==> src/rtl/port_mux_arb.sv <==
// port_mux_arb
// Merges NPORT receive (descriptor FIFO, data FIFO) pairs into a single
// output byte stream plus descriptor stream. One whole frame is moved per
// grant: pop the descriptor, stream its L bytes, then write the descriptor
// with bits [15:12] replaced by the source port number.
// Port selection is round-robin. Defining the macro WRR_EN turns it into
// weighted round-robin: a port may keep the grant for up to weight+1
// consecutive frames.
// Zero-length descriptors are popped and dropped and counted in drop_cnt.
module port_mux_arb #(
    parameter int NPORT = 4,
    parameter int DW    = 8,
    parameter int PTRW  = 16
) (
    input  logic                  clk,
    input  logic                  rst,
    input  logic [NPORT-1:0]      rx_ptr_fifo_empty,
    output logic [NPORT-1:0]      rx_ptr_fifo_rd,
    input  logic [NPORT*PTRW-1:0] rx_ptr_fifo_dout,
    output logic [NPORT-1:0]      rx_data_fifo_rd,
    input  logic [NPORT*DW-1:0]   rx_data_fifo_dout,
    input  logic                  out_afull,
    output logic [DW-1:0]         data_out,
    output logic                  data_wr,
    output logic [PTRW-1:0]       ptr_out,
    output logic                  ptr_wr,
    input  logic [NPORT*4-1:0]    weight,
    output logic [15:0]           drop_cnt
);

    localparam logic [2:0] S_IDLE   = 3'd0;
    localparam logic [2:0] S_RD_PTR = 3'd1;
    localparam logic [2:0] S_LATCH  = 3'd2;
    localparam logic [2:0] S_XFER   = 3'd3;
    localparam logic [2:0] S_FLUSH  = 3'd4;
    localparam logic [2:0] S_DONE   = 3'd5;

    localparam logic [3:0] LAST_PORT = 4'(NPORT - 1);

    logic [2:0]      state_r;
    logic [2:0]      next_state_s;
    logic [3:0]      grant_r;
    logic [3:0]      last_grant_r;
    logic [11:0]     cnt_r;
    logic [PTRW-1:0] desc_r;
    logic [15:0]     req_s;
    logic [3:0]      pick_s;
    logic            pick_valid_s;
    logic [PTRW-1:0] desc_sel_s;
    logic [DW-1:0]   data_sel_s;
    logic [11:0]     len_s;

`ifdef WRR_EN
    logic [3:0]      credit_r;
    logic [3:0]      weight_sel_s;
`else
    logic            unused_weight;
    assign unused_weight = ^weight;
`endif

    // One-hot strobe vector for a port index.
    function automatic logic [NPORT-1:0] port_onehot(input logic [3:0] idx);
        logic [NPORT-1:0] v;
        v = '0;
        for (int i = 0; i < NPORT; i++) begin
            if (idx == i[3:0]) begin
                v[i] = 1'b1;
            end else begin
                v[i] = 1'b0;
            end
        end
        return v;
    endfunction

    // Outgoing descriptor: captured descriptor with the source port in [15:12].
    function automatic logic [PTRW-1:0] ptr_fmt(input logic [PTRW-1:0] desc,
                                                 input logic [3:0]      port);
        logic [PTRW-1:0] p;
        p        = desc;
        p[15:12] = port;
        return p;
    endfunction

    // Request vector widened to 16 bits so any 4-bit port index is in range.
    always_comb begin
        req_s              = 16'h0000;
        req_s[NPORT-1:0]   = ~rx_ptr_fifo_empty;
    end

    // Circular search from last_grant+1; the first requesting port wins.
    always_comb begin : rr_pick
        int         idx;
        logic [3:0] cand;
        pick_s       = last_grant_r;
        pick_valid_s = 1'b0;
        for (int off = 1; off <= NPORT; off++) begin
            idx = int'(last_grant_r) + off;
            if (idx >= NPORT) begin
                idx = idx - NPORT;
            end else begin
                idx = idx;
            end
            cand = idx[3:0];
            if (!pick_valid_s && req_s[cand]) begin
                pick_s       = cand;
                pick_valid_s = 1'b1;
            end else begin
                pick_valid_s = pick_valid_s;
            end
        end
    end

    // Select the granted port's descriptor, data byte and weight.
    always_comb begin
        desc_sel_s = '0;
        data_sel_s = '0;
`ifdef WRR_EN
        weight_sel_s = 4'd0;
`endif
        for (int i = 0; i < NPORT; i++) begin
            if (grant_r == i[3:0]) begin
                desc_sel_s = rx_ptr_fifo_dout[i*PTRW +: PTRW];
                data_sel_s = rx_data_fifo_dout[i*DW +: DW];
`ifdef WRR_EN
                weight_sel_s = weight[i*4 +: 4];
`endif
            end else begin
                desc_sel_s = desc_sel_s;
            end
        end
    end

    assign len_s = desc_sel_s[11:0];

    // Next-state logic; out_afull only gates the start of a new frame.
    always_comb begin
        next_state_s = state_r;
        case (state_r)
            S_IDLE: begin
                if (pick_valid_s && !out_afull) begin
                    next_state_s = S_RD_PTR;
                end else begin
                    next_state_s = S_IDLE;
                end
            end
            S_RD_PTR: next_state_s = S_LATCH;
            S_LATCH: begin
                if (len_s == 12'd0) begin
                    next_state_s = S_IDLE;
                end else begin
                    next_state_s = S_XFER;
                end
            end
            S_XFER: begin
                if (cnt_r == 12'd1) begin
                    next_state_s = S_FLUSH;
                end else begin
                    next_state_s = S_XFER;
                end
            end
            S_FLUSH: next_state_s = S_DONE;
            S_DONE:  next_state_s = S_IDLE;
            default: next_state_s = S_IDLE;
        endcase
    end

    // State register and grant capture at the IDLE decision point.
    always_ff @(posedge clk) begin
        if (rst) begin
            state_r <= S_IDLE;
            grant_r <= 4'd0;
        end else begin
            state_r <= next_state_s;
            if (state_r == S_IDLE) begin
                grant_r <= pick_s;
            end else begin
                grant_r <= grant_r;
            end
        end
    end

    // Registered FIFO pops and output write strobes, aligned to the state they belong to.
    always_ff @(posedge clk) begin
        if (rst) begin
            rx_ptr_fifo_rd  <= '0;
            rx_data_fifo_rd <= '0;
            data_wr         <= 1'b0;
            ptr_wr          <= 1'b0;
        end else begin
            rx_ptr_fifo_rd  <= (state_r == S_IDLE && next_state_s == S_RD_PTR) ?
                               port_onehot(pick_s) : '0;
            rx_data_fifo_rd <= (next_state_s == S_XFER) ? port_onehot(grant_r) : '0;
            data_wr         <= |rx_data_fifo_rd;
            ptr_wr          <= (next_state_s == S_DONE);
        end
    end

    // Descriptor capture, byte down-counter and outgoing descriptor register.
    always_ff @(posedge clk) begin
        if (rst) begin
            desc_r  <= '0;
            cnt_r   <= 12'd0;
            ptr_out <= '0;
        end else begin
            if (state_r == S_LATCH) begin
                desc_r <= desc_sel_s;
                cnt_r  <= len_s;
            end else if (state_r == S_XFER) begin
                cnt_r  <= cnt_r - 12'd1;
            end else begin
                cnt_r  <= cnt_r;
            end
            if (next_state_s == S_DONE) begin
                ptr_out <= ptr_fmt(desc_r, grant_r);
            end else begin
                ptr_out <= ptr_out;
            end
        end
    end

    // Arbitration history, WRR credit and saturating drop counter.
    always_ff @(posedge clk) begin
        if (rst) begin
            last_grant_r <= LAST_PORT;
            drop_cnt     <= 16'h0000;
`ifdef WRR_EN
            credit_r     <= 4'd0;
`endif
        end else if (state_r == S_LATCH && len_s == 12'd0) begin
            last_grant_r <= grant_r;
            if (drop_cnt != 16'hFFFF) begin
                drop_cnt <= drop_cnt + 16'd1;
            end else begin
                drop_cnt <= drop_cnt;
            end
`ifdef WRR_EN
            credit_r     <= 4'd0;
`endif
        end else if (state_r == S_DONE) begin
`ifdef WRR_EN
            // Staying on the same port: point the search just before it.
            if (credit_r < weight_sel_s && req_s[grant_r]) begin
                credit_r     <= credit_r + 4'd1;
                last_grant_r <= (grant_r == 4'd0) ? LAST_PORT : grant_r - 4'd1;
            end else begin
                credit_r     <= 4'd0;
                last_grant_r <= grant_r;
            end
`else
            last_grant_r <= grant_r;
`endif
        end else begin
            last_grant_r <= last_grant_r;
        end
    end

    // Byte lane follows the data FIFO output of the granted port while writing.
    always_comb begin
        if (data_wr) begin
            data_out = data_sel_s;
        end else begin
            data_out = '0;
        end
    end

endmodule

==> config.mk <==
export PLATFORM = ihp-sg13g2
export DESIGN_NAME = port_mux_arb
export DESIGN_NICKNAME = d
export VERILOG_FILES = /design/src/rtl/port_mux_arb.sv
export SDC_FILE = /design/constraint.sdc
export NUM_CORES = 1
export LEC_CHECK = 0
export BUFFER_PORTS_ARGS = -buffer_cell sg13g2_buf_1
export CAP_MARGIN = 20
export CORE_ASPECT_RATIO = 1.25
export CORE_MARGIN = 20
export CORE_UTILIZATION = 25
export CTS_BUF_LIST = sg13g2_buf_4
export DETAILED_ROUTE_END_ITERATION = 8
export SKIP_CTS_REPAIR_TIMING = 1
export SYNTH_ARGS = -nofsm -noshare
export SYNTH_HDL_FRONTEND = slang
export SYNTH_SLANG_ARGS = --single-unit
==> constraint.sdc <==
create_clock -name clk -period 2.2 [get_ports clk]
set_input_delay 0.11 -clock clk [delete_from_list [all_inputs] [get_ports clk]]
set_output_delay 0.11 -clock clk [all_outputs]
set_load 0.1 [all_outputs]
Yosys cells after proc, flatten, opt, wreduce, memory -nomap -nowiden
Index checks and enable logic that the tools add are counted.
Widths: inputs -> output; s select.
{ "totals": {"reg_bits": 77, "in_bits": 119, "out_inout_bits": 50, "elab_cells": 113} }
{ "classes": {"n_addsub": 10, "order_cmp": 8, "eq_ne": 16, "muxes": 45, "bitwise": 3, "reduce_logical": 20} }
{ "ops": {"columns": ["op", "n"], "rows": [
  ["$mux 12", 6],
  ["$mux 4", 10],
  ["$mux 8", 5],
  ["$ge 5x3->1 const B", 4],
  ["$lt 4x5->1 const B", 4],
  ["$mux 1", 17],
  ["$add 16x1->16 const B", 1],
  ["$bmux 1 s4", 4],
  ["$eq 4x2->1 const B", 4],
  ["$ne 16x16->1 const B", 1],
  ["$sub 4x3->4 const B", 4],
  ["$pmux 3 s5", 1],
  ["$eq 12x1->1 const B", 1],
  ["$logic_not 12->1", 1],
  ["$sub 12x1->12 const B", 1],
  ["$add 4x2->5 const B", 2],
  ["$eq 3x2->1 const B", 3],
  ["$eq 3x3->1 const B", 3],
  ["$eq 4x1->1 const B", 2],
  ["$logic_not 4->1", 2],
  ["$eq 3x1->1 const B", 2],
  ["$logic_and 1x1->1", 6],
  ["$add 4x1->5 const B", 1],
  ["$add 4x3->5 const B", 1],
  ["10 further kinds", 16]
]} }

Logic depth before layout (Yosys ltp)
Gate-level depths: netlist of the first run.
{ "depth": {"word_depth": 22, "depth_mapped": 11} }

Least setup slack after synthesis of the first run
Ideal clock, no wire load.
{ "synth_path": {"kind": "register -> register", "from": "register drop_cnt[0]", "to": "register drop_cnt[12]", "setup_time_ps": 118, "arrival_time_ps": 1486, "t_required_ps": 2082, "path_slack_ps": 596, "stages_incl_launch_ff": 8, "n_path_buf": 1, "synth_period_minus_slack_ps": 1604, "cell_sequence": "dfrbpq_1 -> buf_1 -> and4_1 -> and3_1 -> nand3_1 -> a21oi_2 -> nand4_1 -> mux2_1"} }
{ "synth_via": {"elab_chain_cells": 2} }
{ "synth_lines": {"columns": ["element", "line_no", "rtl"], "rows": [
  ["start, declared", "28", "output logic [15:0] drop_cnt"],
  ["start signal, assigned", "232", "drop_cnt <= drop_cnt + 16'd1;"],
  ["start signal, assigned", "234", "drop_cnt <= drop_cnt;"],
  ["branches (longest 2 deep; another with $add 16x1->16)", null, null]
]} }
Several ways; the timed one is not identified.
A chain may end at the register's enable or synchronous reset.

Worst setup path after layout of the first run
{ "layout_path": {"from": "register grant_r[1]", "to": "register drop_cnt[6]"} }
{ "layout_via": {"elab_chain_cells": 8} }
{ "layout_lines": {"columns": ["element", "line_no", "rtl"], "rows": [
  ["start, declared", "42", "logic [3:0] grant_r;"],
  ["start signal, assigned", "175", "grant_r <= pick_s;"],
  ["start signal, assigned", "177", "grant_r <= grant_r;"],
  ["$logic_not 4->1", "121", "if (grant_r == i[3:0]) begin"],
  ["$mux 12 (3 in series)", "121", null],
  ["$mux 12 *", "121", null],
  ["$logic_not 12->1 *", "229", "end else if (state_r == S_LATCH && len_s == 12'd0) begin"],
  ["$logic_and 1x1->1 *", "229", null],
  ["$reduce_and 2->1 (no source line) *", null, null]
]} }
Every way passes the cells marked *; elsewhere a longest branch is shown, timed or not.

==> results of run 1 <==
[worst max-delay path by stage]
stage | slack, ns | startpoint | cells past startpoint | end
global route | 0.03 | grant_r[1] | 9 | drop_cnt[8]
detailed placement | 0.15 | grant_r[1] | 9 | last_grant_r[3]
global placement | 0.16 | grant_r[1] | 9 | last_grant_r[3]
finish | 0.26 | grant_r[1] | 8 | drop_cnt[6]
CTS | 0.13 | grant_r[1] | 9 | last_grant_r[3]
floorplan | 0.60 | drop_cnt[0] | 7 | drop_cnt[12]
[final cells by class]
cell class	instances	area (um^2)
inverter	10	54.4
tie	77	559
fill	2248	22800
multi-input combinational	382	4120
clock buffer	17	247
clock inverter	3	16.3
timing repair buffer	182	1350
sequential	77	3770
[through the flow]
stage | power, mW | hold WS, ns | setup slack [ns] | utilization, %
floorplan | 2.38 | 0.273 | 0.596 | -
global placement | 2.50 | 0.283 | 0.156 | 29.9
detailed placement | 2.50 | 0.289 | 0.147 | 29.9
CTS | 3.09 | 0.0805 | 0.131 | 30.7
global route | 3.20 | 0.0991 | 0.0320 | 30.8
finish | 3.07 | 0.105 | 0.262 | 30.8
[layout by cell type, fill, tap and decap left out, types with 2 or more instances in the layout]
cell	synthesis	routed
nor4_1	5	5
and2_1	7	7
nand3b_1	2	2
a21oi_1	52	52
or3_1	6	6
a22oi_1	28	28
nor3_1	19	19
and3_1	3	3
inv_1	10	13
nor4_2	2	2
a21o_1	9	9
tiehi	1	77
mux4_1	13	13
buf_1	31	176
nand2b_1	6	6
nor2_1	48	48
and4_1	4	4
nand4_1	5	5
mux2_1	25	25
nor2b_1	12	12
dfrbpq_1	77	77
buf_4	2	18
a21oi_2	2	2
or3_2	7	7
or2_1	5	5
buf_2	2	4
nand3_1	14	14
a221oi_1	2	2
nand2_1	72	72
o21ai_1	29	29
[power breakdown]
group / total, mW / switching, mW / internal (mW)
Clock: 0.595 / 0.309 / 0.285
Sequential: 1.98 / 0.0277 / 1.95
Combinational: 0.493 / 0.294 / 0.199
Total: 3.07 / 0.631 / 2.44
[sequential cells by signal, summed over array words and instances, names as in the netlist]
signal and flops:
cnt_r 12, data_wr 1, desc_r 12, drop_cnt 16, grant_r 4, last_grant_r 4, ptr_out 16, ptr_wr 1
rx_data_fifo_rd 4, rx_ptr_fifo_rd 4, state_r 3
[per-layer routing]
metal	up-vias	share of wire (%)	GRT usage, %
Metal3	95	41	7.92
Metal1	2285	-	-
Metal2	1800	56	13.9
Metal4	0	3.3	0.0692
Metal5	-	0	0
[cell families after synthesis]
group           share of synthesized area (%)
flops                                    44.5
other cells                            0.0856
compound gates                           14.3
buf+inv                                  6.85
mux                                      11.2
xor+xnor                                0.342
simple gates                             22.8
[worst max-delay path, delay by kind of cell (launching register included)]
kind | cells | cell delay, ns
and+or+nand+nor | 3 | 0.66
buffers and inverters | 2 | 0.36
muxes | 1 | 0.22
DFF | 1 | 0.29
AOI/OAI and AO/OA | 2 | 0.29
==> flow_summary.toml, run 1 <==
[outcome]
status = "finished, violations left"
failed_checks = "fanout limit"

[layout]
areaGrowthSynthToFinish_pct = 19.3
postLayoutCellArea_um2 = 10100
layout-drive-gt1-share_pct = 4.81
diodes = 0
nets = 866
stdcell_count = 748

[synth]
ys_seq_area_share_pct = 44.5
yosysWarnings = 1
synth_top_area_share_pct = 44.5
postSynthCellCount = 513
synth_common_cells = "dfrbpq_1 (77), nand2_1 (72), a21oi_1 (52), nor2_1 (48), buf_1 (31)"
synth_seq_cells = 77
synthFlopType = "dfrbpq_1"
syn-mean-instance-area_um2 = 16.5
synth.most_common_cell = "dfrbpq_1"
ys_types = 37
netlist_area_um2 = 8480
synth.largest_area_cell = "dfrbpq_1"
yosys-top-cells-area = "dfrbpq_1 (44%), nand2_1 (6.2%), mux4_1 (5.8%), a21oi_1 (5.6%), mux2_1 (5.3%)"

[sta]
setup_viol = 0
fin_crit_ns = 1.94
finClkSkew_ns = 0.00493
max-slew-margin-rel_pct = 81.7
max_freq_mhz = 516
drv_slew = 0
drv_fanout = 1
rsz0062_at_grt = "no"
min_period_over_period_pct = 88.1
setup_tns_ns = 0
tightest_slew_ns = 0.459
finalHoldViolCount = 0

[placement]
routabilityCongestion = 0.550
port_buffers = 136
dp_hpwl_um = 16500
placed_cells = 725
dpl_cell_area_um2 = 9840

[critical_path]
crit_arrival_ns = 2.10
crit_type = "flip-flop to flip-flop"
worstPathMaxFanout = 8
reg2reg_from = "grant_r[1]"
crit_required_ns = 2.36
cpMaxStageDelayCell = "dfrbpq_1"
r2r_slack_ns = 0.26
crit_chain = "buf_2, mux4_1, or4_1, nand3b_1, a21o_1, buf_1, or3_2, a21oi_1"
worstReg2RegEnd = "drop_cnt[6]"
start_kind = "flip-flop"
r2r_cells = 8
critPathCaptureType = "flip-flop"
critPathMaxStageDelay_ns = 0.29

[clock_tree]
cts_root_buffer = "buf_4"
clk_path_buf_depth = 2
cts_buffers = 17
clk_latency_ns = 0.29
htreeDepth = 4
cts_tree = "done"
clock-sinks = 77
clk_pin_slew_worst_paths_ns = 0.04

[floorplanning]
die_x_um = 205
tap_cells = 0
die_y_um = 246
die_area_um2 = 50400
rows = 53
io_pins = 169
core_um2 = 32900
start_util_pct = 25.8

[worst_hold_path]
hold_start = "out_afull"
holdPathStages = 4
hold_path_end = "rx_ptr_fifo_rd[0]"
min-delay-path-class = "input port to flip-flop"

[global_route]
gr-total-overflow = 0
grt.total_usage_pct = 5.32
antenna_found_initial = 0
grt_max_degree = 17
grt_pass1_wl_um = 30300
grt_pass1_vias = 4319

[routing]
viasPerCell = 5.59
drt_iter0_drc = 130
first_pass_iters = 4
wl_per_cell_um = 26.5
wl_um = 19800
via_count = 4180
route.detailed.drc = 0
wl_metal3_um = 8130
dr_wl_metal4_um = 659
final_antenna_net_count = 0
wirelength_metal2_um = 11000

[job]
maxCapViolations = 0

[power_and_ir_drop]
vdd_drop_max_uv = 2360
leakagePower_nw = 1440
p_per_area_nw_per_um2 = 303
Note: power is estimated with default switching activity, not from simulation.
==> run 2: changes to the inputs <==
ABC_AREA = 1   (was not set)
clock period = 2.3 ns   (was 2.2 ns; I/O delays follow)
==> run 2 against run 1 <==
Compared with the run above: final cell count rose by 11%; synthesized cell count rose by 17%; power down 1.8%; critical endpoint is now drop_cnt[14]; critical path type unchanged; largest cell class is now flip-flops and latches; register-to-register slack improved by 0.06 ns; via count rose by 2.1%; the run still ends with fanout limit unresolved; area after synthesis decreased by 3.6%; die area shrank 3.0%; first-iteration DRC count up 37%; hold slack got worse by 0.029 ns.
==> flow_summary.toml, run 2 <==
[outcome]
status = "finished, violations left"
failed_checks = "fanout limit"

[job]
maxCapViolations = 0

[critical_path]
critPathCapture = "drop_cnt[14]"
startpoint = "grant_r[1]"
worstPathMaxFanout = 7
critPathCaptureType = "flip-flop"
crit_type = "flip-flop to flip-flop"
r2r_cells = 14
r2r_slack_ns = 0.32
crit_chain = "inv_1, nand3_1, buf_1, o21ai_1, nor2_1, nand2_1, nor2_1, nand3_1, nor2_2, buf_1, buf_2, nand3_1, nor2_1, nor3_1"
cpMaxStageDelayCell = "dfrbpq_1"
reg2reg_from = "grant_r[1]"
crit_family = "simple AND/OR/NAND/NOR gates"
worstReg2RegEnd = "drop_cnt[14]"
crit_required_ns = 2.47
crit_arrival_ns = 2.15
worst-path-buf-inv = 4
start_kind = "flip-flop"
critPathMaxStageDelay_ns = 0.24
crit_cells = 14

[clock_tree]
cts_root_buffer = "buf_4"
htreeDepth = 4
clk_pin_slew_worst_paths_ns = 0.05
cts_buffers = 17
cts_tree = "done"
clk_latency_ns = 0.29
clock-sinks = 77
clk_path_buf_depth = 2

[placement]
port_buffers = 136
routabilityCongestion = 0.590
dp_hpwl_um = 15700
placed_cells = 814
dpl_cell_area_um2 = 9610

[floorplanning]
die_x_um = 202
core_um2 = 31700
start_util_pct = 25.8
tap_cells = 0
io_pins = 169
die_y_um = 242
rows = 52
die_area_um2 = 48900

[synth]
synth.largest_area_cell = "dfrbpq_1"
syn-mean-instance-area_um2 = 13.7
yosys-top-cells-area = "dfrbpq_1 (46%), a21oi_1 (9.0%), nand2_1 (7.0%), nor2_1 (6.6%), o21ai_1 (6.4%)"
synthFlopType = "dfrbpq_1"
synth_common_cells = "a21oi_1 (81), inv_1 (79), nand2_1 (79), dfrbpq_1 (77), nor2_1 (74)"
ys_seq_area_share_pct = 46.1
synth_top_area_share_pct = 46.1
synth_seq_cells = 77
netlist_area_um2 = 8180
yosysWarnings = 1
ys_types = 30
postSynthCellCount = 598
synth.most_common_cell = "a21oi_1"

[global_route]
antenna_found_initial = 0
grt_max_degree = 17
grt.total_usage_pct = 5.10
grt_pass1_wl_um = 28100
gr-total-overflow = 0
grt_pass1_vias = 4198

[layout]
seqCellArea_um2 = 3770
layout-drive-gt1-share_pct = 4.08
multi_input_area_um2 = 3540
postLayoutCellArea_um2 = 9870
final_common_cell = "buf_1"
areaGrowthSynthToFinish_pct = 20.7
layout.cells.most_common_list = "buf_1 (172), inv_1 (82), a21oi_1 (81), nand2_1 (79)"
stdcell_count = 834
top_regs = "drop_cnt: 16 flops, ptr_out: 16 flops"
nFillCells = 2209
nets = 952
diodes = 0

[sta]
setup_tns_ns = 0
setup_viol = 0
drv_slew = 0
max_freq_mhz = 505
finalHoldViolCount = 0
min_period_over_period_pct = 86.1
drv_fanout = 1
max-slew-margin-rel_pct = 82.1
finClkSkew_ns = 0.00729
tightest_slew_ns = 0.450
whs_ns = 0.0756
fin_crit_ns = 1.98
rsz0062_at_grt = "no"

[routing]
final_antenna_net_count = 0
drt_iter0_drc = 178
first_pass_iters = 4
wl_um = 18400
viasPerCell = 5.12
via_count = 4268
wl_per_cell_um = 22.1
route.detailed.drc = 0

[power_and_ir_drop]
leakagePower_nw = 1380
vdd_drop_max_uv = 3010
p_per_area_nw_per_um2 = 305

[worst_hold_path]
min-delay-path-class = "input port to flip-flop"
==> run 2: cell types whose count changed in the layout (fill, tap and decap cells not counted), moves of 13 or more <==
cell and delta:
inv_1 +69, a21oi_1 +29, o21ai_1 +29, nor2_1 +26, mux2_1 -25, mux4_1 -13
==> run 2: cell families (layout without fill, tap and decap cells) <==
family	after synthesis	after routing	share of synthesized area, %
buffers and inverters	118	278	10.5
xor gates and xnor gates	10	10	1.78
other	1	77	0.0888
AOI/OAI and AO/OA	162	162	18.6
DFF	77	77	46.1
and+or+nand+nor	230	230	22.9
==> run 2: area by class of cell <==
cell class              count  area share (%)
clock inverters             3           0.165
clock buffers              17            2.50
multi-input cells         402            35.8
inverters                  83            4.72
tie cells                  77            5.66
repair buffers            175            12.9
flip-flops and latches     77            38.2
==> run 2: worst min path at each step <==
stage                     startpoint         end  slack [ns]  depth (start not counted)
final                            rst   desc_r[3]        0.08                          2
after global routing             rst   desc_r[2]        0.05                          2
after CTS                        rst    cnt_r[3]        0.06                          2
after detailed placement  ptr_out[7]  ptr_out[7]        0.28                          2
after global placement    ptr_out[0]  ptr_out[0]        0.28                          2
after floorplan            desc_r[0]   desc_r[0]        0.29                          2
==> run 2: report_power, final <==
group | internal (mW) | total (mW) | switching [mW]
clock network | 0.273 | 0.567 | 0.293
logic | 0.175 | 0.526 | 0.351
registers | 1.89 | 1.92 | 0.0333
total | 2.33 | 3.01 | 0.677
==> run 2: stage by stage <==
stage	setup slack, ns	total power, mW	utilization, %
2_1_floorplan	0.479	2.34	-
3_3_place_gp	0.324	2.47	30.3
3_5_place_dp	0.284	2.47	30.3
4_1_cts	0.276	3.05	31.1
5_1_grt	0.0630	3.16	31.1
6_report	0.320	3.01	31.1
==> run 2: per-layer routing <==
metal,GRT usage (%),wire [um]
Metal5,0,0
Metal4,0,338
Metal3,8.30,8680
Metal2,12.6,9380
==> run 3: changes to the inputs <==
CELL_PAD_IN_SITES_DETAIL_PLACEMENT = 0   (was not set)
CELL_PAD_IN_SITES_GLOBAL_PLACEMENT = 2   (was not set)
PLACE_DENSITY_LB_ADDON = 0.1   (was not set)
==> run 3 against run 2 <==
Compared with the run above: the flow still finishes with violations (fanout limit); design area fell by 0.28%; wire length rose by 10%; hold slack got worse by 0.033 ns; global-route usage rose by 0.69 points; via count barely moved; critical path type is now flip-flop to primary output; critical endpoint is now data_out[4].
==> flow_summary.toml, run 3 (synthesized netlist as in run 2, its figures left out) <==
[critical_path]
crit_chain = "nor2_2, nand3_1, inv_4, buf_1, buf_1, a22oi_1, a21oi_1, buf_1"
crit_type = "flip-flop to primary output"
crit_required_ns = 2.18
crit_family = "buffers and inverters"
critPathCaptureType = "primary output"
start_kind = "flip-flop"
cpMaxStageDelayCell = "buf_1"
worstPathMaxFanout = 8
critPathMaxStageDelay_ns = 0.37
crit_arrival_ns = 1.93
crit_path_frequent_cell = "buf_1"
worst-path-buf-inv = 4

[floorplanning]
tap_cells = 0
start_util_pct = 25.8
die_area_um2 = 48900
core_um2 = 31700
die_x_um = 202
rows = 52
io_pins = 169
die_y_um = 242

[sta]
setup_viol = 0
tightest_slew_ns = 0.437
finalHoldViolCount = 0
min_period_over_period_pct = 89.1
drv_slew = 0
drv_fanout = 1
rsz0062_at_grt = "no"
whs_ns = 0.0427
finClkSkew_ns = 0.00948
fin_crit_ns = 2.05
setup_tns_ns = 0
max-slew-margin-rel_pct = 82.6
max_freq_mhz = 488

[clock_tree]
cts_tree = "done"
clk_path_buf_depth = 2
clock-sinks = 77
clk_latency_ns = 0.30
cts_root_buffer = "buf_4"
clk_pin_slew_worst_paths_ns = 0.05
cts_buffers = 17
htreeDepth = 4

[routing]
wl_per_cell_um = 24.4
final_antenna_net_count = 0
viasPerCell = 5.13
via_count = 4267
route.detailed.drc = 0
first_pass_iters = 4
drt_iter0_drc = 161
wl_um = 20300

[layout]
layout-drive-gt1-share_pct = 3.73
final_common_cell = "buf_1"
nFillCells = 2230
nets = 949
diodes = 0
seqCellArea_um2 = 3770
multi_input_area_um2 = 3540
areaGrowthSynthToFinish_pct = 20.4
top_regs = "drop_cnt: 16 flops, ptr_out: 16 flops"
layout.cells.most_common_list = "buf_1 (172), inv_1 (82), a21oi_1 (81), nand2_1 (79)"

[worst_hold_path]
min-delay-path-class = "input port to flip-flop"

[global_route]
grt_pass1_vias = 4572
antenna_found_initial = 0
grt_pass1_wl_um = 31500
gr-total-overflow = 0
grt_max_degree = 17
grt.total_usage_pct = 5.78

[outcome]
status = "finished, violations left"
failed_checks = "fanout limit"

[power_and_ir_drop]
p_per_area_nw_per_um2 = 308
leakagePower_nw = 1370
vdd_drop_max_uv = 3890
power_mw = 3.03

[job]
maxCapViolations = 0

[placement]
routabilityCongestion = 0.642
dp_hpwl_um = 17000
port_buffers = 136
==> run 3: cell count changes in the layout (fill, tap and decap cells not counted), sizes merged <==
cell / change
buf: -3
==> run 3: routing by layer <==
layer   track usage [%]  up-vias  wire, um
Metal1                -     2396         -
Metal2             13.5     1824      9840
Metal3             10.0       47     10100
Metal4                0        0       274
Metal5                0        -         0
==> run 3: through the flow <==
step,cell area [um^2],setup slack (ns),util (%),cells
floorplan,8730,0.479,-,674
global placement,9580,0.277,30.2,811
detailed placement,9580,0.258,30.2,811
CTS,9840,0.182,31.1,831
global route,9840,0.0373,31.1,831
finish,9840,0.251,31.1,831
==> run 3: layout make-up <==
class,count,share of cell area (%)
Inverter,83,4.74
Tie cell,77,5.68
Timing Repair Buffer,172,12.7
Multi-Input combinational cell,402,35.9
Clock buffer,17,2.51
Sequential cell,77,38.3
Clock inverter,3,0.166
==> run 3: where the power goes <==
| part | switching (mW) | internal, mW |
|---|---|---|
| combinational | 0.352 | 0.173 |
| clock | 0.314 | 0.273 |
| sequential | 0.0346 | 1.88 |
| total | 0.701 | 2.33 |
==> run 3: worst paths after layout <==
| check | end | start | cells past startpoint | slack, ns |
|---|---|---|---|---|
| max | data_out[4] | grant_r[2] | 8 | 0.25 |
| min | desc_r[0] | rst | 2 | 0.04 |
| max reg2reg | drop_cnt[4] | grant_r[1] | 14 | 0.33 |
| min reg2reg | ptr_out[6] | ptr_out[6] | 2 | 0.29 |
